The PDK used here is ASAP7 with modified .lib files: the timing, capacitance and power values were changed, while the .lef, .gds and wire RC files are unchanged. All results below are for the modified .lib, and differ from what the original PDK gives.

===== src/rtl/dense_result_buffer.sv =====
// Result FIFO for the dense accelerator: optional ReLU on capture, host-drained
// queue with registered read port, plus running max/argmax over accepted results.
module dense_result_buffer #(
    parameter int DATA_W = 32,
    parameter int DEPTH  = 16,
    parameter int ADDR_W = 4,
    parameter int IDX_W  = 8
) (
    input  logic              clk,
    input  logic              reset,
    input  logic [DATA_W-1:0] resultIn,
    input  logic              resultValid,
    input  logic              reluEnable,
    input  logic              readReq,
    input  logic              clearStats,
    output logic [DATA_W-1:0] dataOut,
    output logic              dataOutValid,
    output logic [ADDR_W:0]   count,
    output logic              empty,
    output logic              full,
    output logic              overflow,
    output logic [DATA_W-1:0] maxValue,
    output logic [IDX_W-1:0]  argmaxIdx
);

    localparam logic [DATA_W-1:0] MAX_RESET = {1'b1, {(DATA_W-1){1'b0}}};
    localparam logic [IDX_W-1:0]  IDX_SAT   = '1;
    localparam logic [ADDR_W:0]   DEPTH_C   = (ADDR_W+1)'(DEPTH);

    logic [DATA_W-1:0] mem [DEPTH];
    logic [ADDR_W-1:0] wptr;
    logic [ADDR_W-1:0] rptr;
    logic [IDX_W-1:0]  idx;

    logic [DATA_W-1:0] value;
    logic              pop_ok;
    logic              push_ok;
    logic              drop;
    logic [DATA_W-1:0] base_max;
    logic [IDX_W-1:0]  base_idx;
    logic              new_max;

    assign empty = (count == '0);
    assign full  = (count == DEPTH_C);

    always_comb begin
        value    = (reluEnable && resultIn[DATA_W-1]) ? '0 : resultIn;
        pop_ok   = readReq && !empty;
        // A full FIFO still accepts a push when the same edge frees the head slot.
        push_ok  = resultValid && (!full || pop_ok);
        drop     = resultValid && full && !pop_ok;
        // clearStats is applied before scoring a same-cycle push.
        base_max = clearStats ? MAX_RESET : maxValue;
        base_idx = clearStats ? '0 : idx;
        new_max  = $signed(value) > $signed(base_max);
    end

    always_ff @(posedge clk) begin
        if (push_ok) begin
            mem[wptr] <= value;
        end
    end

    always_ff @(posedge clk) begin
        if (reset) begin
            wptr         <= '0;
            rptr         <= '0;
            count        <= '0;
            dataOut      <= '0;
            dataOutValid <= 1'b0;
        end else begin
            dataOutValid <= pop_ok;
            if (pop_ok) begin
                dataOut <= mem[rptr];
                rptr    <= rptr + ADDR_W'(1);
            end
            if (push_ok) begin
                wptr <= wptr + ADDR_W'(1);
            end
            if (push_ok && !pop_ok) begin
                count <= count + (ADDR_W+1)'(1);
            end else if (pop_ok && !push_ok) begin
                count <= count - (ADDR_W+1)'(1);
            end
        end
    end

    always_ff @(posedge clk) begin
        if (reset) begin
            maxValue  <= MAX_RESET;
            argmaxIdx <= '0;
            idx       <= '0;
            overflow  <= 1'b0;
        end else begin
            if (push_ok) begin
                maxValue  <= new_max ? value : base_max;
                argmaxIdx <= new_max ? base_idx : (clearStats ? '0 : argmaxIdx);
                idx       <= (base_idx == IDX_SAT) ? IDX_SAT : base_idx + IDX_W'(1);
            end else if (clearStats) begin
                maxValue  <= MAX_RESET;
                argmaxIdx <= '0;
                idx       <= '0;
            end
            // A drop in the same cycle as a clear leaves the flag set.
            if (drop) begin
                overflow <= 1'b1;
            end else if (clearStats) begin
                overflow <= 1'b0;
            end
        end
    end

endmodule


===== config.mk =====
export PLATFORM = asap7
export DESIGN_NAME = dense_result_buffer
export DESIGN_NICKNAME = d
export VERILOG_FILES = /design/src/rtl/dense_result_buffer.sv
export SDC_FILE = /design/constraint.sdc
export NUM_CORES = 1
export LEC_CHECK = 0
export BUFFER_PORTS_ARGS = -buffer_cell BUFx2_ASAP7_75t_R
export CORE_ASPECT_RATIO = 2
export CORE_MARGIN = 1.2
export CORE_UTILIZATION = 45
export CORNER = TC
export CTS_CLUSTER_DIAMETER = 20
export CTS_CLUSTER_SIZE = 14
export DETAILED_ROUTE_END_ITERATION = 8
export PLACE_DENSITY = 0.73
export SETUP_SLACK_MARGIN = 40.0
export SYNTH_ARGS = -nofsm -noshare
export SYNTH_HDL_FRONTEND = slang
export SYNTH_SLANG_ARGS = --single-unit
export TC_NLDM_LIB_FILES = /design/modified/asap7sc7p5t_AO_RVT_TT_nldm_211120.lib /design/modified/asap7sc7p5t_INVBUF_RVT_TT_nldm_220122.lib /design/modified/asap7sc7p5t_OA_RVT_TT_nldm_211120.lib /design/modified/asap7sc7p5t_SIMPLE_RVT_TT_nldm_211120.lib /design/modified/asap7sc7p5t_SEQ_RVT_TT_nldm_220123.lib
export TNS_END_PERCENT = 20

===== constraint.sdc =====
# times in ps, capacitances in fF
create_clock -name clk -period 490 [get_ports clk]
set_input_delay 98 -clock clk [delete_from_list [all_inputs] [get_ports clk]]
set_output_delay 98 -clock clk [all_outputs]
set_load 1 [all_outputs]

===== asap7_excerpts/config.mk =====
# Excerpt of asap7/config.mk
# A value set with ?= is a default, which the design's own settings replace.
export DONT_USE_CELLS          = *x1p*_ASAP7* *xp*_ASAP7*
export DONT_USE_CELLS          += SDF* ICG*
export PLACE_DENSITY ?= 0.60
export MIN_ROUTING_LAYER       ?= M2
export MIN_CLK_ROUTING_LAYER   ?= M4
export MAX_ROUTING_LAYER       ?= M7

===== asap7_excerpts/tech.lef =====
# Excerpt of asap7/lef/asap7_tech_1x_201209.lef
LAYER M1
  TYPE ROUTING ;
  DIRECTION VERTICAL ;
  PITCH 0.036 ;
  WIDTH 0.018 ;
END M1
LAYER M2
  TYPE ROUTING ;
  DIRECTION HORIZONTAL ;
  WIDTH 0.018 ;
  PITCH 0.045 0.036 ;
END M2
LAYER M3
  TYPE ROUTING ;
  DIRECTION VERTICAL ;
  PITCH 0.036 ;
  WIDTH 0.018 ;
END M3
LAYER M4
  TYPE ROUTING ;
  DIRECTION HORIZONTAL ;
  PITCH 0.048 ;
  WIDTH 0.024 ;
END M4
LAYER M5
  TYPE ROUTING ;
  DIRECTION VERTICAL ;
  PITCH 0.048 ;
  WIDTH 0.024 ;
END M5
LAYER M6
  TYPE ROUTING ;
  DIRECTION HORIZONTAL ;
  PITCH 0.064 ;
  WIDTH 0.032 ;
END M6
LAYER M7
  TYPE ROUTING ;
  DIRECTION VERTICAL ;
  PITCH 0.064 ;
  WIDTH 0.032 ;
  TYPE ROUTING ;
  DIRECTION VERTICAL ;
END M7
# Excerpt of asap7/lef/asap7sc7p5t_28_R_1x_220121a.lef
SITE asap7sc7p5t
  CLASS CORE ;
  SIZE 0.054 BY 0.270 ;
END asap7sc7p5t

===== asap7_excerpts/setRC.tcl =====
# Excerpt of asap7/setRC.tcl
# kohm/um and fF/um, for estimates until the routed wires are extracted.
set_layer_rc -layer M2 -resistance 4.62311E-02 -capacitance 1.84542E-01
set_layer_rc -layer M3 -resistance 3.63251E-02 -capacitance 1.53955E-01
set_layer_rc -layer M4 -resistance 2.03083E-02 -capacitance 1.89434E-01
set_layer_rc -layer M5 -resistance 1.93005E-02 -capacitance 1.71593E-01
set_layer_rc -layer M6 -resistance 1.18619E-02 -capacitance 1.76146E-01
set_layer_rc -layer M7 -resistance 1.25311E-02 -capacitance 1.47030E-01
set_wire_rc -signal -resistance 3.23151E-02 -capacitance 1.73323E-01
set_wire_rc -clock -resistance 5.13971E-02 -capacitance 1.44549E-01

===== asap7_excerpts/modified/cells.lib =====
/* Modified .lib (not the original ASAP7 values) */
/* An excerpt, not the whole library; the values are the modified ones that the flow read. Cells:
   for some kinds of gate, the type with the most total area after synthesis (run 1). It also covers
   part of the worst setup path after synthesis (run 1). Some of that path's arcs have their delay
   table, with only the index points near the path's slews and loads. Of an arc's conditions, only
   those that set its delay on the path are kept. Further tables are examples, with their first few
   index points only. Units and nominal conditions, the same in each file, are given once.
   Everything else is left out. */
/* /design/modified/asap7sc7p5t_AO_RVT_TT_nldm_211120.lib (modified) */
library (asap7sc7p5t_AO_RVT_TT_nldm_211120) {
  delay_model : table_lookup;
  capacitive_load_unit (1,ff);
  leakage_power_unit : "1pW";
  time_unit : "1ps";
  voltage_unit : "1V";
  input_threshold_pct_fall : 50;
  input_threshold_pct_rise : 50;
  nom_voltage : 0.7;
  output_threshold_pct_fall : 50;
  output_threshold_pct_rise : 50;
  slew_lower_threshold_pct_fall : 10;
  slew_lower_threshold_pct_rise : 10;
  slew_upper_threshold_pct_fall : 90;
  slew_upper_threshold_pct_rise : 90;
  lu_table_template (delay_template_7x7_x1) {
    variable_1 : input_net_transition;
    variable_2 : total_output_net_capacitance;
  }
  power_lut_template (power_template_7x7_x1) {
    variable_1 : input_transition_time;
    variable_2 : total_output_net_capacitance;
  }
  cell (AO21x1_ASAP7_75t_R) {
    area : 0.08748;
    leakage_power () {
      value : 83.7198;
    }
    pin (Y) {
      direction : output;
      function : "(A1 * A2) + (B)";
      max_capacitance : 46.08;
      internal_power () {
        related_pin : "B";
        when : "(!A1 * !A2)";
        rise_power (power_template_7x7_x1) {
          index_1 ("5, 10");
          index_2 ("0.72, 1.44, 2.88");
          values ( \
            "0.157672, 0.163997, 0.169174", \
            "0.151183, 0.15715, 0.162518" \
          );
        }
      }
    }
    pin (A1) {
      direction : input;
      capacitance : 0.639429;
    }
    pin (A2) {
      direction : input;
      capacitance : 0.655523;
    }
    pin (B) {
      direction : input;
      capacitance : 0.656348;
    }
  }
  cell (AOI211x1_ASAP7_75t_R) {
    area : 0.17496;
    pin (Y) {
      direction : output;
      function : "(!A1 * !B * !C) + (!A2 * !B * !C)";
      max_capacitance : 46.08;
      timing () {
        related_pin : "A2";
        timing_sense : negative_unate;
        timing_type : combinational;
        cell_rise (delay_template_7x7_x1) {
          index_1 ("10, 20, 40, 80");
          index_2 ("0.72, 1.44");
          values ( \
            "10.1118, 13.1279", \
            "11.5368, 14.5997", \
            "13.4133, 16.9174", \
            "15.9722, 20.1348" \
          );
        }
      }
    }
    pin (A1) {
      direction : input;
      capacitance : 0.944555;
    }
    pin (A2) {
      direction : input;
      capacitance : 1.04082;
    }
    pin (B) {
      direction : input;
      capacitance : 1.01277;
    }
    pin (C) {
      direction : input;
      capacitance : 1.10882;
    }
  }
}
/* /design/modified/asap7sc7p5t_INVBUF_RVT_TT_nldm_220122.lib (modified) */
library (asap7sc7p5t_INVBUF_RVT_TT_nldm_211120) {
  lu_table_template (delay_template_7x7_x1) {
    variable_1 : input_net_transition;
    variable_2 : total_output_net_capacitance;
  }
  cell (BUFx2_ASAP7_75t_R) {
    area : 0.0729;
    leakage_power () {
      value : 197.818;
    }
    pin (Y) {
      direction : output;
      function : "A";
      max_capacitance : 92.16;
      timing () {
        related_pin : "A";
        timing_sense : positive_unate;
        timing_type : combinational;
        cell_fall (delay_template_7x7_x1) {
          index_1 ("5, 10, 20, 40");
          index_2 ("2.88, 5.76, 11.52, 23.04");
          values ( \
            "14.2017, 17.6751, 24.0627, 36.4938", \
            "15.3283, 18.8021, 25.1901, 37.644", \
            "17.7006, 21.1302, 27.5855, 40.0332", \
            "22.0583, 25.5458, 31.9594, 44.3518" \
          );
        }
      }
    }
    pin (A) {
      direction : input;
      capacitance : 0.42208;
    }
  }
  cell (INVx1_ASAP7_75t_R) {
    area : 0.04374;
    leakage_power () {
      value : 39.3923;
    }
    pin (Y) {
      direction : output;
      function : "!A";
      max_capacitance : 46.08;
      timing () {
        related_pin : "A";
        timing_sense : negative_unate;
        timing_type : combinational;
        cell_rise (delay_template_7x7_x1) {
          index_1 ("5, 10");
          index_2 ("0.72, 1.44, 2.88");
          values ( \
            "5.31851, 7.57776, 11.9931", \
            "6.69851, 8.94424, 13.3309" \
          );
        }
      }
    }
    pin (A) {
      direction : input;
      capacitance : 0.613729;
    }
  }
}
/* /design/modified/asap7sc7p5t_OA_RVT_TT_nldm_211120.lib (modified) */
library (asap7sc7p5t_OA_RVT_TT_nldm_211120) {
  lu_table_template (delay_template_7x7_x1) {
    variable_1 : input_net_transition;
    variable_2 : total_output_net_capacitance;
  }
  cell (OA211x2_ASAP7_75t_R) {
    area : 0.11664;
    leakage_power () {
      value : 229.747;
    }
    pin (Y) {
      direction : output;
      function : "(A1 * B * C) + (A2 * B * C)";
      max_capacitance : 92.16;
      timing () {
        related_pin : "A1";
        timing_sense : positive_unate;
        timing_type : combinational;
        cell_rise (delay_template_7x7_x1) {
          index_1 ("5, 10, 20");
          index_2 ("1.44, 2.88");
          values ( \
            "22.9233, 26.5714", \
            "24.1511, 27.8038", \
            "26.848, 30.4875" \
          );
        }
      }
    }
    pin (A1) {
      direction : input;
      capacitance : 0.483211;
    }
    pin (A2) {
      direction : input;
      capacitance : 0.511739;
    }
    pin (B) {
      direction : input;
      capacitance : 0.389874;
    }
    pin (C) {
      direction : input;
      capacitance : 0.400409;
    }
  }
}
/* /design/modified/asap7sc7p5t_SIMPLE_RVT_TT_nldm_211120.lib (modified) */
library (asap7sc7p5t_SIMPLE_RVT_TT_nldm_211120) {
  lu_table_template (delay_template_7x7_x1) {
    variable_1 : input_net_transition;
    variable_2 : total_output_net_capacitance;
  }
  power_lut_template (power_template_7x7_x1) {
    variable_1 : input_transition_time;
    variable_2 : total_output_net_capacitance;
  }
  cell (AND3x1_ASAP7_75t_R) {
    area : 0.08748;
    leakage_power () {
      value : 108.821;
    }
    pin (Y) {
      direction : output;
      function : "(A * B * C)";
      max_capacitance : 46.08;
      timing () {
        related_pin : "A";
        timing_sense : positive_unate;
        timing_type : combinational;
        cell_rise (delay_template_7x7_x1) {
          index_1 ("10, 20");
          index_2 ("1.44, 2.88, 5.76");
          values ( \
            "22.1635, 27.4069, 37.1165", \
            "24.4235, 29.7184, 39.4081" \
          );
        }
      }
    }
    pin (A) {
      direction : input;
      capacitance : 0.548472;
    }
    pin (B) {
      direction : input;
      capacitance : 0.514304;
    }
    pin (C) {
      direction : input;
      capacitance : 0.51363;
    }
  }
  cell (MAJx2_ASAP7_75t_R) {
    area : 0.13122;
    leakage_power () {
      value : 287.096;
    }
    pin (Y) {
      direction : output;
      function : "(A * B) + (A * C) + (B * C)";
      max_capacitance : 92.16;
      timing () {
        related_pin : "A";
        timing_sense : positive_unate;
        timing_type : combinational;
        cell_rise (delay_template_7x7_x1) {
          index_1 ("5, 10");
          index_2 ("1.44, 2.88");
          values ( \
            "21.8065, 25.676", \
            "23.2909, 27.1527" \
          );
        }
      }
    }
    pin (A) {
      direction : input;
      capacitance : 0.460166;
    }
    pin (B) {
      direction : input;
      capacitance : 0.868337;
    }
    pin (C) {
      direction : input;
      capacitance : 0.738438;
    }
  }
  cell (NAND2x1_ASAP7_75t_R) {
    area : 0.08748;
    leakage_power () {
      value : 89.4108;
    }
    pin (Y) {
      direction : output;
      function : "(!A) + (!B)";
      max_capacitance : 46.08;
    }
    pin (A) {
      direction : input;
      capacitance : 0.950576;
    }
    pin (B) {
      direction : input;
      capacitance : 0.950718;
    }
  }
  cell (NAND2x2_ASAP7_75t_R) {
    area : 0.1458;
    pin (Y) {
      direction : output;
      function : "(!A) + (!B)";
      max_capacitance : 92.16;
      timing () {
        related_pin : "B";
        timing_sense : negative_unate;
        timing_type : combinational;
        cell_fall (delay_template_7x7_x1) {
          index_1 ("5, 10, 20, 40");
          index_2 ("2.88, 5.76");
          values ( \
            "10.4055, 15.3376", \
            "12.3537, 17.3249", \
            "15.664, 21.0998", \
            "20.1382, 27.5388" \
          );
        }
      }
    }
    pin (A) {
      direction : input;
      capacitance : 1.84517;
    }
    pin (B) {
      direction : input;
      capacitance : 1.95794;
    }
  }
  cell (NOR2x1_ASAP7_75t_R) {
    area : 0.08748;
    leakage_power () {
      value : 123.915;
    }
    pin (Y) {
      direction : output;
      function : "(!A * !B)";
      max_capacitance : 46.08;
      timing () {
        related_pin : "A";
        timing_sense : negative_unate;
        timing_type : combinational;
        cell_rise (delay_template_7x7_x1) {
          index_1 ("5, 10");
          index_2 ("0.72, 1.44, 2.88");
          values ( \
            "6.93212, 9.02769, 13.156", \
            "8.05518, 10.1673, 14.3171" \
          );
        }
      }
      internal_power () {
        related_pin : "B";
        rise_power (power_template_7x7_x1) {
          index_1 ("5, 10");
          index_2 ("0.72, 1.44, 2.88");
          values ( \
            "0.260012, 0.265108, 0.26877", \
            "0.251769, 0.25961, 0.261785" \
          );
        }
      }
    }
    pin (A) {
      direction : input;
      capacitance : 1.12152;
    }
    pin (B) {
      direction : input;
      capacitance : 1.13924;
    }
  }
  cell (OR3x1_ASAP7_75t_R) {
    area : 0.08748;
    leakage_power () {
      value : 108.665;
    }
    pin (Y) {
      direction : output;
      function : "(A) + (B) + (C)";
      max_capacitance : 46.08;
      timing () {
        related_pin : "A";
        timing_sense : positive_unate;
        timing_type : combinational;
        cell_rise (delay_template_7x7_x1) {
          index_1 ("5, 10, 20");
          index_2 ("0.72, 1.44");
          values ( \
            "15.6995, 19.3107", \
            "17.6769, 21.2812", \
            "21.0694, 24.6824" \
          );
        }
      }
    }
    pin (A) {
      direction : input;
      capacitance : 0.467292;
    }
    pin (B) {
      direction : input;
      capacitance : 0.436919;
    }
    pin (C) {
      direction : input;
      capacitance : 0.437145;
    }
  }
  cell (XNOR2x2_ASAP7_75t_R) {
    area : 0.16038;
    leakage_power () {
      value : 245.998;
    }
    pin (Y) {
      direction : output;
      function : "(A * B) + (!A * !B)";
      max_capacitance : 92.16;
      timing () {
        related_pin : "A";
        timing_sense : positive_unate;
        timing_type : combinational;
        when : "B";
        cell_rise (delay_template_7x7_x1) {
          index_1 ("10, 20, 40");
          index_2 ("1.44, 2.88");
          values ( \
            "15.9951, 18.559", \
            "17.5549, 20.1103", \
            "20.4632, 23.044" \
          );
        }
      }
    }
    pin (A) {
      direction : input;
      capacitance : 1.01156;
    }
    pin (B) {
      direction : input;
      capacitance : 0.977962;
    }
  }
}
/* /design/modified/asap7sc7p5t_SEQ_RVT_TT_nldm_220123.lib (modified) */
library (asap7sc7p5t_SEQ_RVT_TT_nldm_220123) {
  lu_table_template (delay_template_7x7) {
    variable_1 : input_net_transition;
    variable_2 : total_output_net_capacitance;
  }
  power_lut_template (passive_power_template_7x1) {
    variable_1 : input_transition_time;
  }
  cell (DFFHQNx1_ASAP7_75t_R) {
    area : 0.2916;
    leakage_power () {
      value : 229.737;
    }
    pin (QN) {
      direction : output;
      function : "IQN";
      max_capacitance : 46.08;
      timing () {
        related_pin : "CLK";
        timing_sense : non_unate;
        timing_type : rising_edge;
        cell_rise (delay_template_7x7) {
          index_1 ("5, 10, 20");
          index_2 ("0.72, 1.44, 2.88");
          values ( \
            "48.761, 53.8288, 62.0827", \
            "50.5558, 55.6293, 63.8849", \
            "53.9444, 59.0194, 67.2741" \
          );
        }
      }
    }
    pin (CLK) {
      direction : input;
      capacitance : 0.474736;
      internal_power () {
        when : "(!D * !QN)";
        fall_power (passive_power_template_7x1) {
          index_1 ("5, 10, 20");
          values ( \
            "0.636959, 0.63315, 0.626602" \
          );
        }
      }
    }
    pin (D) {
      direction : input;
      capacitance : 0.558822;
    }
    ff (IQN,IQNN) {
      clocked_on : "CLK";
      next_state : "!D";
    }
  }
}

Results with the modified .lib:
The excerpt's cells in the synthesized netlist (run 1)
Instances and area: DFFHQNx1 (number 607, area 177.001 sq um); AO21x1 (number 595, area 52.051 sq um); NOR2x1 (number 542, area 47.414 sq um); OA211x2 (number 266, area 31.026 sq um); NAND2x1 (number 268, area 23.445 sq um); BUFx2 (number 316, area 23.036 sq um); OR3x1 (number 185, area 16.184 sq um); INVx1 (number 366, area 16.009 sq um); AND3x1 (number 131, area 11.460 sq um); XNOR2x2 (number 17, area 2.726 sq um); AOI211x1 (number 9, area 1.575 sq um); MAJx2 (number 5, area 0.656 sq um); NAND2x2 (number 3, area 0.437 sq um); types not in the excerpt (28) (number 194, area 21.039 sq um); all cells (number 3504, area 424.059 sq um).

Slew, load and delay along the worst setup path after synthesis (run 1)
OpenSTA, ideal clock, no wires.

Path kind: input -> register. Input arrival: 98.0 ps.

Arcs: BUFx2 (timing arc A -> Y, edge in and out fall -> fall, input slew 0.0 ps, fanout 5, load capacitance 4.47 fF, arc delay 15.0 ps); NAND2x2 (timing arc A -> Y, edge in and out fall -> rise, input slew 12.8 ps, fanout 10, load capacitance 4.83 fF, arc delay 23.6 ps); BUFx3 (timing arc A -> Y, edge in and out rise -> rise, input slew 33.5 ps, fanout 10, load capacitance 5.90 fF, arc delay 20.3 ps); AND2x2 (timing arc B -> Y, edge in and out rise -> rise, input slew 14.4 ps, fanout 9, load capacitance 5.85 fF, arc delay 26.6 ps); XNOR2x2 (timing arc A -> Y, edge in and out rise -> rise, input slew 25.0 ps, fanout 2, load capacitance 1.03 fF, arc delay 17.6 ps); AND4x1 (timing arc A -> Y, edge in and out rise -> rise, input slew 7.5 ps, fanout 3, load capacitance 1.62 fF, arc delay 26.2 ps); AND4x1 (timing arc B -> Y, edge in and out rise -> rise, input slew 18.3 ps, fanout 2, load capacitance 1.04 fF, arc delay 26.9 ps); AND3x1 (timing arc A -> Y, edge in and out rise -> rise, input slew 14.3 ps, fanout 4, load capacitance 3.86 fF, arc delay 31.7 ps); AO211x2 (timing arc A1 -> Y, edge in and out rise -> rise, input slew 32.0 ps, fanout 5, load capacitance 3.64 fF, arc delay 28.8 ps); NAND2x2 (timing arc B -> Y, edge in and out rise -> fall, input slew 15.9 ps, fanout 7, load capacitance 5.43 fF, arc delay 18.9 ps); BUFx2 (timing arc A -> Y, edge in and out fall -> fall, input slew 26.1 ps, fanout 10, load capacitance 7.94 fF, arc delay 24.9 ps); AOI211x1 (timing arc A2 -> Y, edge in and out fall -> rise, input slew 20.4 ps, fanout 1, load capacitance 0.56 fF, arc delay 10.9 ps).

Arrival time: 369.4 ps. Data required time: 468.5 ps. Path slack: 99.1 ps.

Results with the modified .lib:
==> results.ini, run 1 <==
[sta]
hold_viol = 0
drv_slew = 0
fin_setup_tns_ps = 0
period_needed_ps = 419
period_share = 0.854
rsz0062_at_grt = no
max_slew.worst_pin.slew_ps = 152
setup_violations = 0
finClkSkew_ps = 6.67
fmax_ghz = 2.39
timing.slew.headroom = 0.524

[worst_setup_path]
worstPathRequired_ps = 527
timing.critical_path.mode_cell = OR4x1
critPathMaxFanout = 7
cp_data_arrival_time_ps = 455
cp-start-kind = flip-flop
path_class = reg2reg
end_kind = flip-flop
cpPeakStageDelay_ps = 74
critPathSlowestCell = OR4x1
crit_chain = AND4x2 > INVx2 > OR3x2 > NAND2x2 > OR4x1 > OR5x1 > OR4x1 > OA21x2 > NOR2x2

[route]
wire_per_inst_um = 2.46
drt_iter0_drc = 634
drt-pass1-iter-count = 4
ant_nets = 0
drt_wl_total_um = 9370
drc = 0
viasPerCell = 7.61
num_vias = 28900

[clock_network]
cts_root_buffer = BUFx16f
path_clk_slew_ps = 9
ctsResizeCount = 0
cts_max_path_buffers = 3
cts_tree = done
cts_setup_buffers = 0
cts_buffers = 49
ctsHoldBuffers = 0
clock_sinks = 607
clk-insertion-delay-late_ps = 54
cts_htree_levels = 2

[logic_synthesis]
syn_nets = 3543
syn_area_per_cell_um2 = 0.121
synthCells = 3504
synth-main-ff-cell = DFFHQNx1
synth_cell_types = 41
synthArstFlopShare = 0
ys_warn_count = 1
yosysSeqAreaShare = 0.417
ys_ff_latch = 607
synth_area_um2 = 424

[power_and_ir_drop]
p_clk_frac = 0.333
vdd_drop_max_mv = 5.26
internal_power_mw = 4.80
combPwrFrac = 0.294
switching_power_mw = 1.51
p_seq_frac = 0.373
power.leakage_nw = 472
pwr_density_cell_nw_per_um2 = 13900
p_total_mw = 6.30
switching_share = 0.239

[grt]
grt_start_max_net_pins = 131
use_m3 = 0.227
gr-usage-m2 = 0.217
grt_overflow = 0
grt_busiest_layer = M3
grt_first_pass_wirelength_um = 14200
grtUsageTotal = 0.0990
grt_use_m4 = 0.0149
grt_pass1_vias = 26000

[place]
gp_congestion = 0.554
dpl.cell_count = 3742
io_buffers = 118
hpwl_um = 5850

[die]
die_area_um2 = 1100
die_w_um = 24.1
ios = 119
die_h_um = 45.8
start_util = 0.453
design.core.area_um2 = 935
num_rows = 160

[final_layout]
finish.utilization = 0.485
final_cells = 3804
antenna_cells = 0
final.fill_count = 4531
layout-drive-gt1-share = 0.203
final_common_cell = DFFHQNx1
final_cell_mix = DFFHQNx1 (603), AO21x1 (595), NOR2x1 (542)
multi_input_area_um2 = 208
finalNetCount = 3512
seq_area_um2 = 177
syn2layout_area_growth_pct = 7.08

[run]
drv_cap = 0

[hold_path]
hold_path.class = reg2reg

[run_status]
status = finished clean

area by class of cell:
cell class / count / area share
clock buffers: 60 / 0.0493
flip-flops and latches: 607 / 0.390
repair buffers: 237 / 0.0459
inverters: 368 / 0.0356
clock inverters: 2 / 0.00148
multi-input cells: 2210 / 0.457
well taps: 320 / 0.0206
cells in the mapped netlist (2+ instances only):
master / number / area [um2]
DFFHQNx1: 607 / 177
AO21x1: 595 / 52.1
NOR2x1: 542 / 47.4
INVx1: 366 / 16.0
BUFx2: 316 / 23.0
NAND2x1: 268 / 23.4
OA211x2: 266 / 31.0
OR3x1: 185 / 16.2
AND3x1: 131 / 11.5
AND2x2: 46 / 4.02
AND4x1: 38 / 3.88
OR2x2: 23 / 2.01
OA21x2: 21 / 2.14
XNOR2x2: 17 / 2.73
AOI211x1: 9 / 1.57
AO221x1: 8 / 1.17
AOI21x1: 8 / 0.933
AND5x1: 5 / 0.583
AO32x1: 5 / 0.583
MAJx2: 5 / 0.656
OA222x2: 4 / 0.700
OAI21x1: 4 / 0.467
OR4x1: 4 / 0.408
XOR2x2: 4 / 0.642
NAND2x2: 3 / 0.437
NOR2x2: 3 / 0.437
AO211x2: 2 / 0.467
AOI22x1: 2 / 0.292
BUFx3: 2 / 0.175
INVx2: 2 / 0.117
OAI22x1: 2 / 0.292
OR5x1: 2 / 0.233
layer usage:
layer | part of all wire | vias up | wire length [um]
M1 | - | 11500 | -
M2 | 0.36 | 15900 | 3350
M3 | 0.54 | 1418 | 5040
M4 | 0.086 | 117 | 808
M5 | 0.017 | 0 | 163
M6 | 0 | 0 | 0
M7 | 0 | - | 0
stage by stage:
stage          setup WS, ps  hold WS, ps  cell area (um2)
2_1_floorplan          99.1         53.1              424
3_3_place_gp           55.1         57.0              431
3_5_place_dp           50.1         56.6              431
4_1_cts                75.5         58.0              454
5_1_grt                61.7         59.8              454
6_report               71.4         57.9              454
critical path: cells and delay by family (launching register included):
kind,cells,cell delay [ps]
AOI/OAI and AO/OA,1,30
buffers and inverters,1,6
DFF,1,74
and+or+nand+nor,7,287
logic make-up after synthesis:
family	Yosys count	share of synthesized area
AO/OA/AOI/OAI	930	0.218
flip-flops	607	0.417
AND/OR/NAND/NOR	1253	0.262
adder cells (fa/ha/maj)	6	0.00203
buffers and inverters	687	0.0930
XOR/XNOR	21	0.00794
final timing paths:
kind,start,end,slack (ps),depth (start not counted)
hold / removal,argmaxIdx[3],argmaxIdx[3],58,1
setup / recovery,count[0],idx[3],71,9
hold reg to reg,argmaxIdx[3],argmaxIdx[3],58,1
setup reg to reg,count[0],idx[3],71,9
power by group through the flow:
| stage | logic (mW) | registers, mW | clock network (mW) |
|---|---|---|---|
| floorplan | 1.67 | 2.35 | 0 |
| global placement | 1.85 | 2.38 | 0 |
| detailed placement | 1.85 | 2.38 | 0 |
| CTS | 1.86 | 2.35 | 2.10 |
| global route | 1.94 | 2.37 | 2.14 |
| finish | 1.85 | 2.35 | 2.10 |
state kept, by name (all words and copies together), names as in the netlist:
register	flops
argmaxIdx	8
count	5
dataOut	32
dataOutValid	1
idx	8
maxValue	32
mem	512
overflow	1
rptr	4
wptr	4
(Power assumes the default switching activity.)
==> run 2: changes to the inputs <==
Settings changed: PLACE_DENSITY 0.73 to 0.62.
Results with the modified .lib:
==> run 2 against run 1 <==
  * Sequential share of layout area hardly changed
  * Utilization is 0.059 points higher
  * Wire length is 5.9% higher
  * Clock-buffer cell count is 10 higher
  * Non-clock buffer count stayed put
  * Hold slack worse by 2.4 ps
  * Flip-flop and latch count stayed put
  * Setup slack better by 4.5 ps
  * Global-route usage is 0.58 points higher
  * Critical path type unchanged
  * Critical endpoint is now idx[4]
  * Largest cell class unchanged
  * Largest power group unchanged
  * Highest routed layer is now M6
==> results.ini, run 2 (synthesis results as in run 1) <==
[run_status]
status = finished clean

[grt]
grtUsageTotal = 0.105  ; +0.00583
grt_first_pass_wirelength_um = 14700  ; +4.0%
grt_pass1_vias = 25700  ; -1.2%
grt_overflow = 0  ; unchanged
grt_start_max_net_pins = 80  ; -39%

[final_layout]
final_common_cell = DFFHQNx1
top_register = mem
antenna_cells = 0  ; unchanged
largest_reg_flops = 512  ; unchanged
layout-drive-gt1-share = 0.205  ; +0.00228
final_cell_mix = DFFHQNx1 (603), AO21x1 (595), NOR2x1 (542)
top_regs = mem (512), dataOut (32), maxValue (32)
syn2layout_area_growth_pct = 7.21
final.fill_count = 4813  ; +6.2%
finish.utilization = 0.486  ; +0.000592
finalNetCount = 3512  ; unchanged

[route]
drc = 0  ; unchanged
drt_wl_total_um = 9910  ; +5.9%
viasPerCell = 7.58  ; -0.32%
wire_per_inst_um = 2.60  ; +5.6%
ant_nets = 0  ; unchanged
num_vias = 28900  ; -0.062%
drt_iter0_drc = 601  ; -5.2%
drt-pass1-iter-count = 4  ; unchanged

[die]
die_w_um = 24.1  ; unchanged
design.core.area_um2 = 935  ; unchanged
die_area_um2 = 1100  ; unchanged
die_h_um = 45.8  ; unchanged
ios = 119  ; unchanged
num_rows = 160  ; unchanged
start_util = 0.453  ; unchanged

[sta]
timing.slew.headroom = 0.442  ; -0.0828
max_slew.worst_pin.slew_ps = 179  ; +26.5 ps
period_share = 0.845  ; -0.00919
fmax_ghz = 2.42  ; +1.1%
period_needed_ps = 414  ; -4.50 ps
drv_slew = 0  ; unchanged
hold_viol = 0  ; unchanged
rsz0062_at_grt = no
worst_slack_ps = 75.9  ; +4.50 ps
finClkSkew_ps = 6.11  ; -0.557 ps
setup_violations = 0  ; unchanged
fin_setup_tns_ps = 0  ; unchanged

[clock_network]
path_clk_slew_ps = 9  ; about the same
cts_root_buffer = BUFx16f
cts_htree_levels = 2  ; unchanged
cts_tree = done
clk-insertion-delay-late_ps = 53  ; about the same
cts_max_path_buffers = 3  ; unchanged
ctsResizeCount = 0  ; unchanged
clock_sinks = 607  ; unchanged
ctsHoldBuffers = 0  ; unchanged
cts_buffers = 49  ; unchanged
cts_setup_buffers = 0  ; unchanged

[worst_setup_path]
path_buf_inv = 2  ; +1
reg2reg_from = count[0]
timing.critical_path.mode_cell = OR4x1
cp-start-kind = flip-flop
reg2regPathDepth = 10  ; +1
cpPeakStageDelay_ps = 74  ; about the same
end_kind = flip-flop
cpLargestDelayFamily = simple AND/OR/NAND/NOR gates
cp_data_arrival_time_ps = 451  ; -4 ps
rr_endpoint = idx[4]
r2r_slack_ps = 76  ; +5 ps
worstPathRequired_ps = 527  ; about the same
critPathMaxFanout = 7  ; unchanged
crit_chain = AND4x2 > INVx2 > OR3x2 > NAND2x2 > BUFx3 > OR4x1 > OR5x1 > OR4x1 > OA21x2 > NOR2x2
crit_start = count[0]
path_depth = 10  ; +1
path_class = reg2reg
critPathSlowestCell = OR4x1

[place]
gp_congestion = 0.547  ; -1.4%
hpwl_um = 6330  ; +8.2%
pre_cts_ws_ps = 53.0  ; +2.95 ps
io_buffers = 118  ; unchanged

[run]
drv_cap = 0  ; unchanged

[hold_path]
hold_path_startpoint = argmaxIdx[7]
min_to = argmaxIdx[7]
hold_path.class = reg2reg
holdPathStages = 1  ; unchanged

[power_and_ir_drop]
power.leakage_nw = 472  ; about the same
pwr_density_cell_nw_per_um2 = 13900  ; +0.38%
vdd_drop_max_mv = 5.97  ; +13%

run 2: through the flow:
step           power, mW  hold WS (ps)  std cells  cell area [um2]
6_report            6.34          55.5       3814              455
5_1_grt             6.49          58.1       3814              455
4_1_cts             6.36          55.6       3814              455
3_5_place_dp        4.23          54.3       3742              431
3_3_place_gp        4.23          55.3       3742              431
2_1_floorplan       4.02          53.1       3504              424
run 2: worst max path at each step:
stage	to	slack, ps
floorplan	argmaxIdx[3]	99
global placement	maxValue[30]	54
detailed placement	maxValue[26]	53
CTS	idx[4]	76
global route	idx[3]	64
finish	idx[4]	76
run 2: layout make-up:
class	count	area, um2	area share
timing repair buffer	237	20.6	0.0454
inverter	368	16.2	0.0356
clock inverter	2	0.671	0.00148
multi-input combinational	2210	208	0.457
clock buffer	70	23.1	0.0508
sequential	607	177	0.390
tap	320	9.33	0.0205
run 2: per-layer routing:
layer | vias to the layer above | GRT usage | wire length (um)
M1 | 11500 | - | -
M2 | 16200 | 0.232 | 3770
M3 | 1163 | 0.240 | 5330
M4 | 97 | 0.0142 | 646
M5 | 4 | 0.0165 | 163
M6 | 0 | 0 | 6
M7 | - | 0 | 0
run 2: worst register-to-register path, stage delays in order, from the launching register on:
cell and delay, ps:
DFFHQNx1 73, AND4x2 28, INVx2 7, OR3x2 27, NAND2x2 11, BUFx3 15
OR4x1 55, OR5x1 71, OR4x1 74, OA21x2 31, NOR2x2 7
run 2: report_power, final:
group	switching [mW]	internal, mW
registers	0.199	2.15
logic	0.789	1.06
clock network	0.528	1.61
==> run 3: changes to the inputs <==
Settings changed: ABC_AREA from default to 1.
Clock period 490 ps to 390 ps, I/O delays scaled along.
Results with the modified .lib:
==> run 3 against run 2 <==
  * First-iteration DRC count grew 5.3%
  * Flip-flop and latch count is the same
  * Wire length grew 8.7%
  * Clock power grew 22%
  * Clock skew shrank 0.14 ps
  * Sequential power grew 28%
  * Global-route usage grew 1.1 points
==> results.ini, run 3 <==
[power_and_ir_drop]
internal_power_mw = 5.99  ; +24%
p_seq_frac = 0.383  ; +0.012
vdd_drop_max_mv = 7.55  ; +27%
p_clk_frac = 0.331  ; -0.006
switching_power_mw = 1.87  ; +23%
power.leakage_nw = 471  ; about the same
pwr_density_cell_nw_per_um2 = 17400  ; +25%
switching_share = 0.238  ; -0.00178
combPwrFrac = 0.286  ; -0.006

[logic_synthesis]
synthCells = 3317  ; -5.3%
yosysTopAreaCell = DFFHQNx1
syn_area_per_cell_um2 = 0.127  ; +4.6%
synth_top_area_frac = 0.422  ; +0.00429
synth-main-ff-cell = DFFHQNx1
syn_nets = 3356  ; -5.3%
yosys-top-cells-count = AO21x1 (769), NOR2x1 (612), DFFHQNx1 (607)
synth.area.top_cells = DFFHQNx1 (42%), AO21x1 (16%), NOR2x1 (13%), OA21x2 (6.1%), BUFx2 (4.4%)
yosysSeqAreaShare = 0.422  ; +0.00429
ys_warn_count = 1  ; unchanged
synth_area_um2 = 420  ; -1.0%
synth.most_common_cell = AO21x1
ys_ff_latch = 607  ; unchanged
synthArstFlopShare = 0  ; unchanged
synth_cell_types = 36  ; -12%

[die]
num_rows = 159  ; -0.63%
design.core.area_um2 = 925  ; -1.1%
ios = 119  ; unchanged
die_w_um = 24.0  ; -0.46%
start_util = 0.454  ; +0.000473
die_h_um = 45.6  ; -0.48%
die_area_um2 = 1090  ; -0.94%

[place]
hpwl_um = 7110  ; +12%
dpl.cell_count = 3611  ; -3.5%
io_buffers = 118  ; unchanged
gp_congestion = 0.571  ; +4.4%

[route]
route.m3.wl_um = 6010  ; +13%
drc = 0  ; unchanged
ant_nets = 0  ; unchanged
num_vias = 29100  ; +0.61%
drt_wl_total_um = 10800  ; +8.7%
wl_m4_um = 818  ; +27%
drt_iter0_drc = 633  ; +5.3%
wire_per_inst_um = 2.93  ; +13%
drt-pass1-iter-count = 6  ; +2
wl_m2_um = 3730  ; -1.1%
viasPerCell = 7.90  ; +4.2%

[clock_network]
cts_max_path_buffers = 3  ; unchanged
cts_buffers = 49  ; unchanged
clk-insertion-delay-late_ps = 53  ; about the same
cts_setup_buffers = 0  ; unchanged
path_clk_slew_ps = 10  ; about the same
cts_root_buffer = BUFx16f
clock_sinks = 607  ; unchanged
cts_tree = done
cts_htree_levels = 2  ; unchanged

[sta]
fin_setup_tns_ps = 0  ; unchanged
max_slew.worst_pin.slew_ps = 170  ; -9.06 ps
rsz0062_at_grt = no
finClkSkew_ps = 5.97  ; -0.144 ps
period_share = 0.865  ; +0.0201
drv_slew = 0  ; unchanged
hold_viol = 0  ; unchanged
period_needed_ps = 337  ; -76.7 ps
setup_violations = 0  ; unchanged
fmax_ghz = 2.96  ; +23%
timing.slew.headroom = 0.470  ; +0.0283

[final_layout]
final_cell_mix = AO21x1 (769), NOR2x1 (611), DFFHQNx1 (604)
top_regs = mem (512), dataOut (32), maxValue (32)
final_common_cell = AO21x1
layout-drive-gt1-share = 0.212  ; +0.00679
finish.utilization = 0.490  ; +0.00357
top_register = mem
largest_reg_flops = 512  ; unchanged
antenna_cells = 0  ; unchanged
syn2layout_area_growth_pct = 7.88
final_cells = 3681  ; -3.5%
finalNetCount = 3383  ; -3.7%

[worst_setup_path]
critPathMaxFanout = 26  ; +19
path_class = reg2reg
cp-start-kind = flip-flop
end_kind = flip-flop
cp_data_arrival_time_ps = 384  ; -67 ps
worstPathRequired_ps = 436  ; -91 ps

[grt]
grt_pass1_vias = 26900  ; +4.6%
grt_busiest_layer = M3
grt_overflow = 0  ; unchanged
gr-usage-m2 = 0.236  ; +0.00398
grt_start_max_net_pins = 74  ; -7.5%
grt_use_m4 = 0.0178  ; +0.00357
grt_first_pass_wirelength_um = 15900  ; +7.8%
use_m3 = 0.278  ; +0.0384
grtUsageTotal = 0.116  ; +0.0107

[run_status]
status = finished clean

[run]
drv_cap = 0  ; unchanged

[hold_path]
hold_path.class = reg2reg

==> run 3: cell count changes in the layout (fill, tap and decap cells not counted), moves of 30 or more <==
cell     previous run  this run
AND4x1             38         1
AO21x1            595       769
AO221x1             8        42
AOI21x1             8       141
INVx1             363       249
NAND2x1           268        28
NOR2x1            542       611
OA211x2           266        31
OA21x2             21       251
OAI21x1             4        60
OR3x1             185         9
XOR2x2              4        34
==> run 3: worst paths after layout <==
kind / start / end / slack [ps] / cells after the start
hold / removal: mem[7][4] / mem[7][4] / 51 / 1
hold reg to reg: mem[7][4] / mem[7][4] / 51 / 1
setup reg to reg: count[2] / mem[12][10] / 53 / 9
setup / recovery: count[2] / mem[12][10] / 53 / 9
==> run 3: per-stage QoR <==
step | setup slack, ps | cell area [um2] | total power, mW | hold WS, ps
floorplan | 69.6 | 420 | 4.98 | 49.2
global placement | 27.9 | 430 | 5.27 | 50.5
detailed placement | 23.9 | 430 | 5.29 | 50.9
CTS | 47.0 | 453 | 7.87 | 51.3
global route | 41.4 | 453 | 8.02 | 52.7
finish | 52.6 | 453 | 7.86 | 51.1
==> run 3: layout make-up <==
cell class	count	area (um2)
well taps	318	9.27
clock inverters	1	0.350
fillers	4529	472
multi-input cells	2165	209
clock buffers	69	22.3
inverters	258	11.5
repair buffers	263	23.4
flip-flops and latches	607	177
==> run 3: layer usage <==
metal  part of all wire  vias up
M7                    0        -
M6                    0        0
M5                0.021        0
M4                0.076      146
M3                 0.56     1479
M2                 0.35    16400
M1                    -    11100
==> run 3: critical path, stage by stage (launching register included) <==
cell and delay [ps]:
DFFHQNx1 69, NAND2x1 37, NOR2x1 20, AO31x2 19, INVx2 12, AND3x1 41
AND3x1 34, BUFx3 27, NOR2x1 17, AO21x1 17
==> run 3: timing repair <==
item / in CTS / in global routing
endpoints found under the setup margin: 0 / 28
gates resized for setup: 0 / 1
hold buffers: 0 / 0
==> run 3: cell families after synthesis <==
group,after synthesis,share of synthesized area
and+or+nand+nor,800,0.168
xor gates and xnor gates,38,0.0145
DFF,607,0.422
adders and majority gates,1,0.000486
buffers and inverters,545,0.0807
AOI/OAI and AO/OA,1326,0.315
==> run 3: power by group through the flow <==
stage	Sequential [mW]	Clock (mW)	Combinational, mW
after floorplan	3.02	0	1.97
after global placement	3.04	0	2.23
after detailed placement	3.05	0	2.24
after CTS	3.01	2.61	2.25
after global routing	3.03	2.67	2.33
final	3.01	2.61	2.25
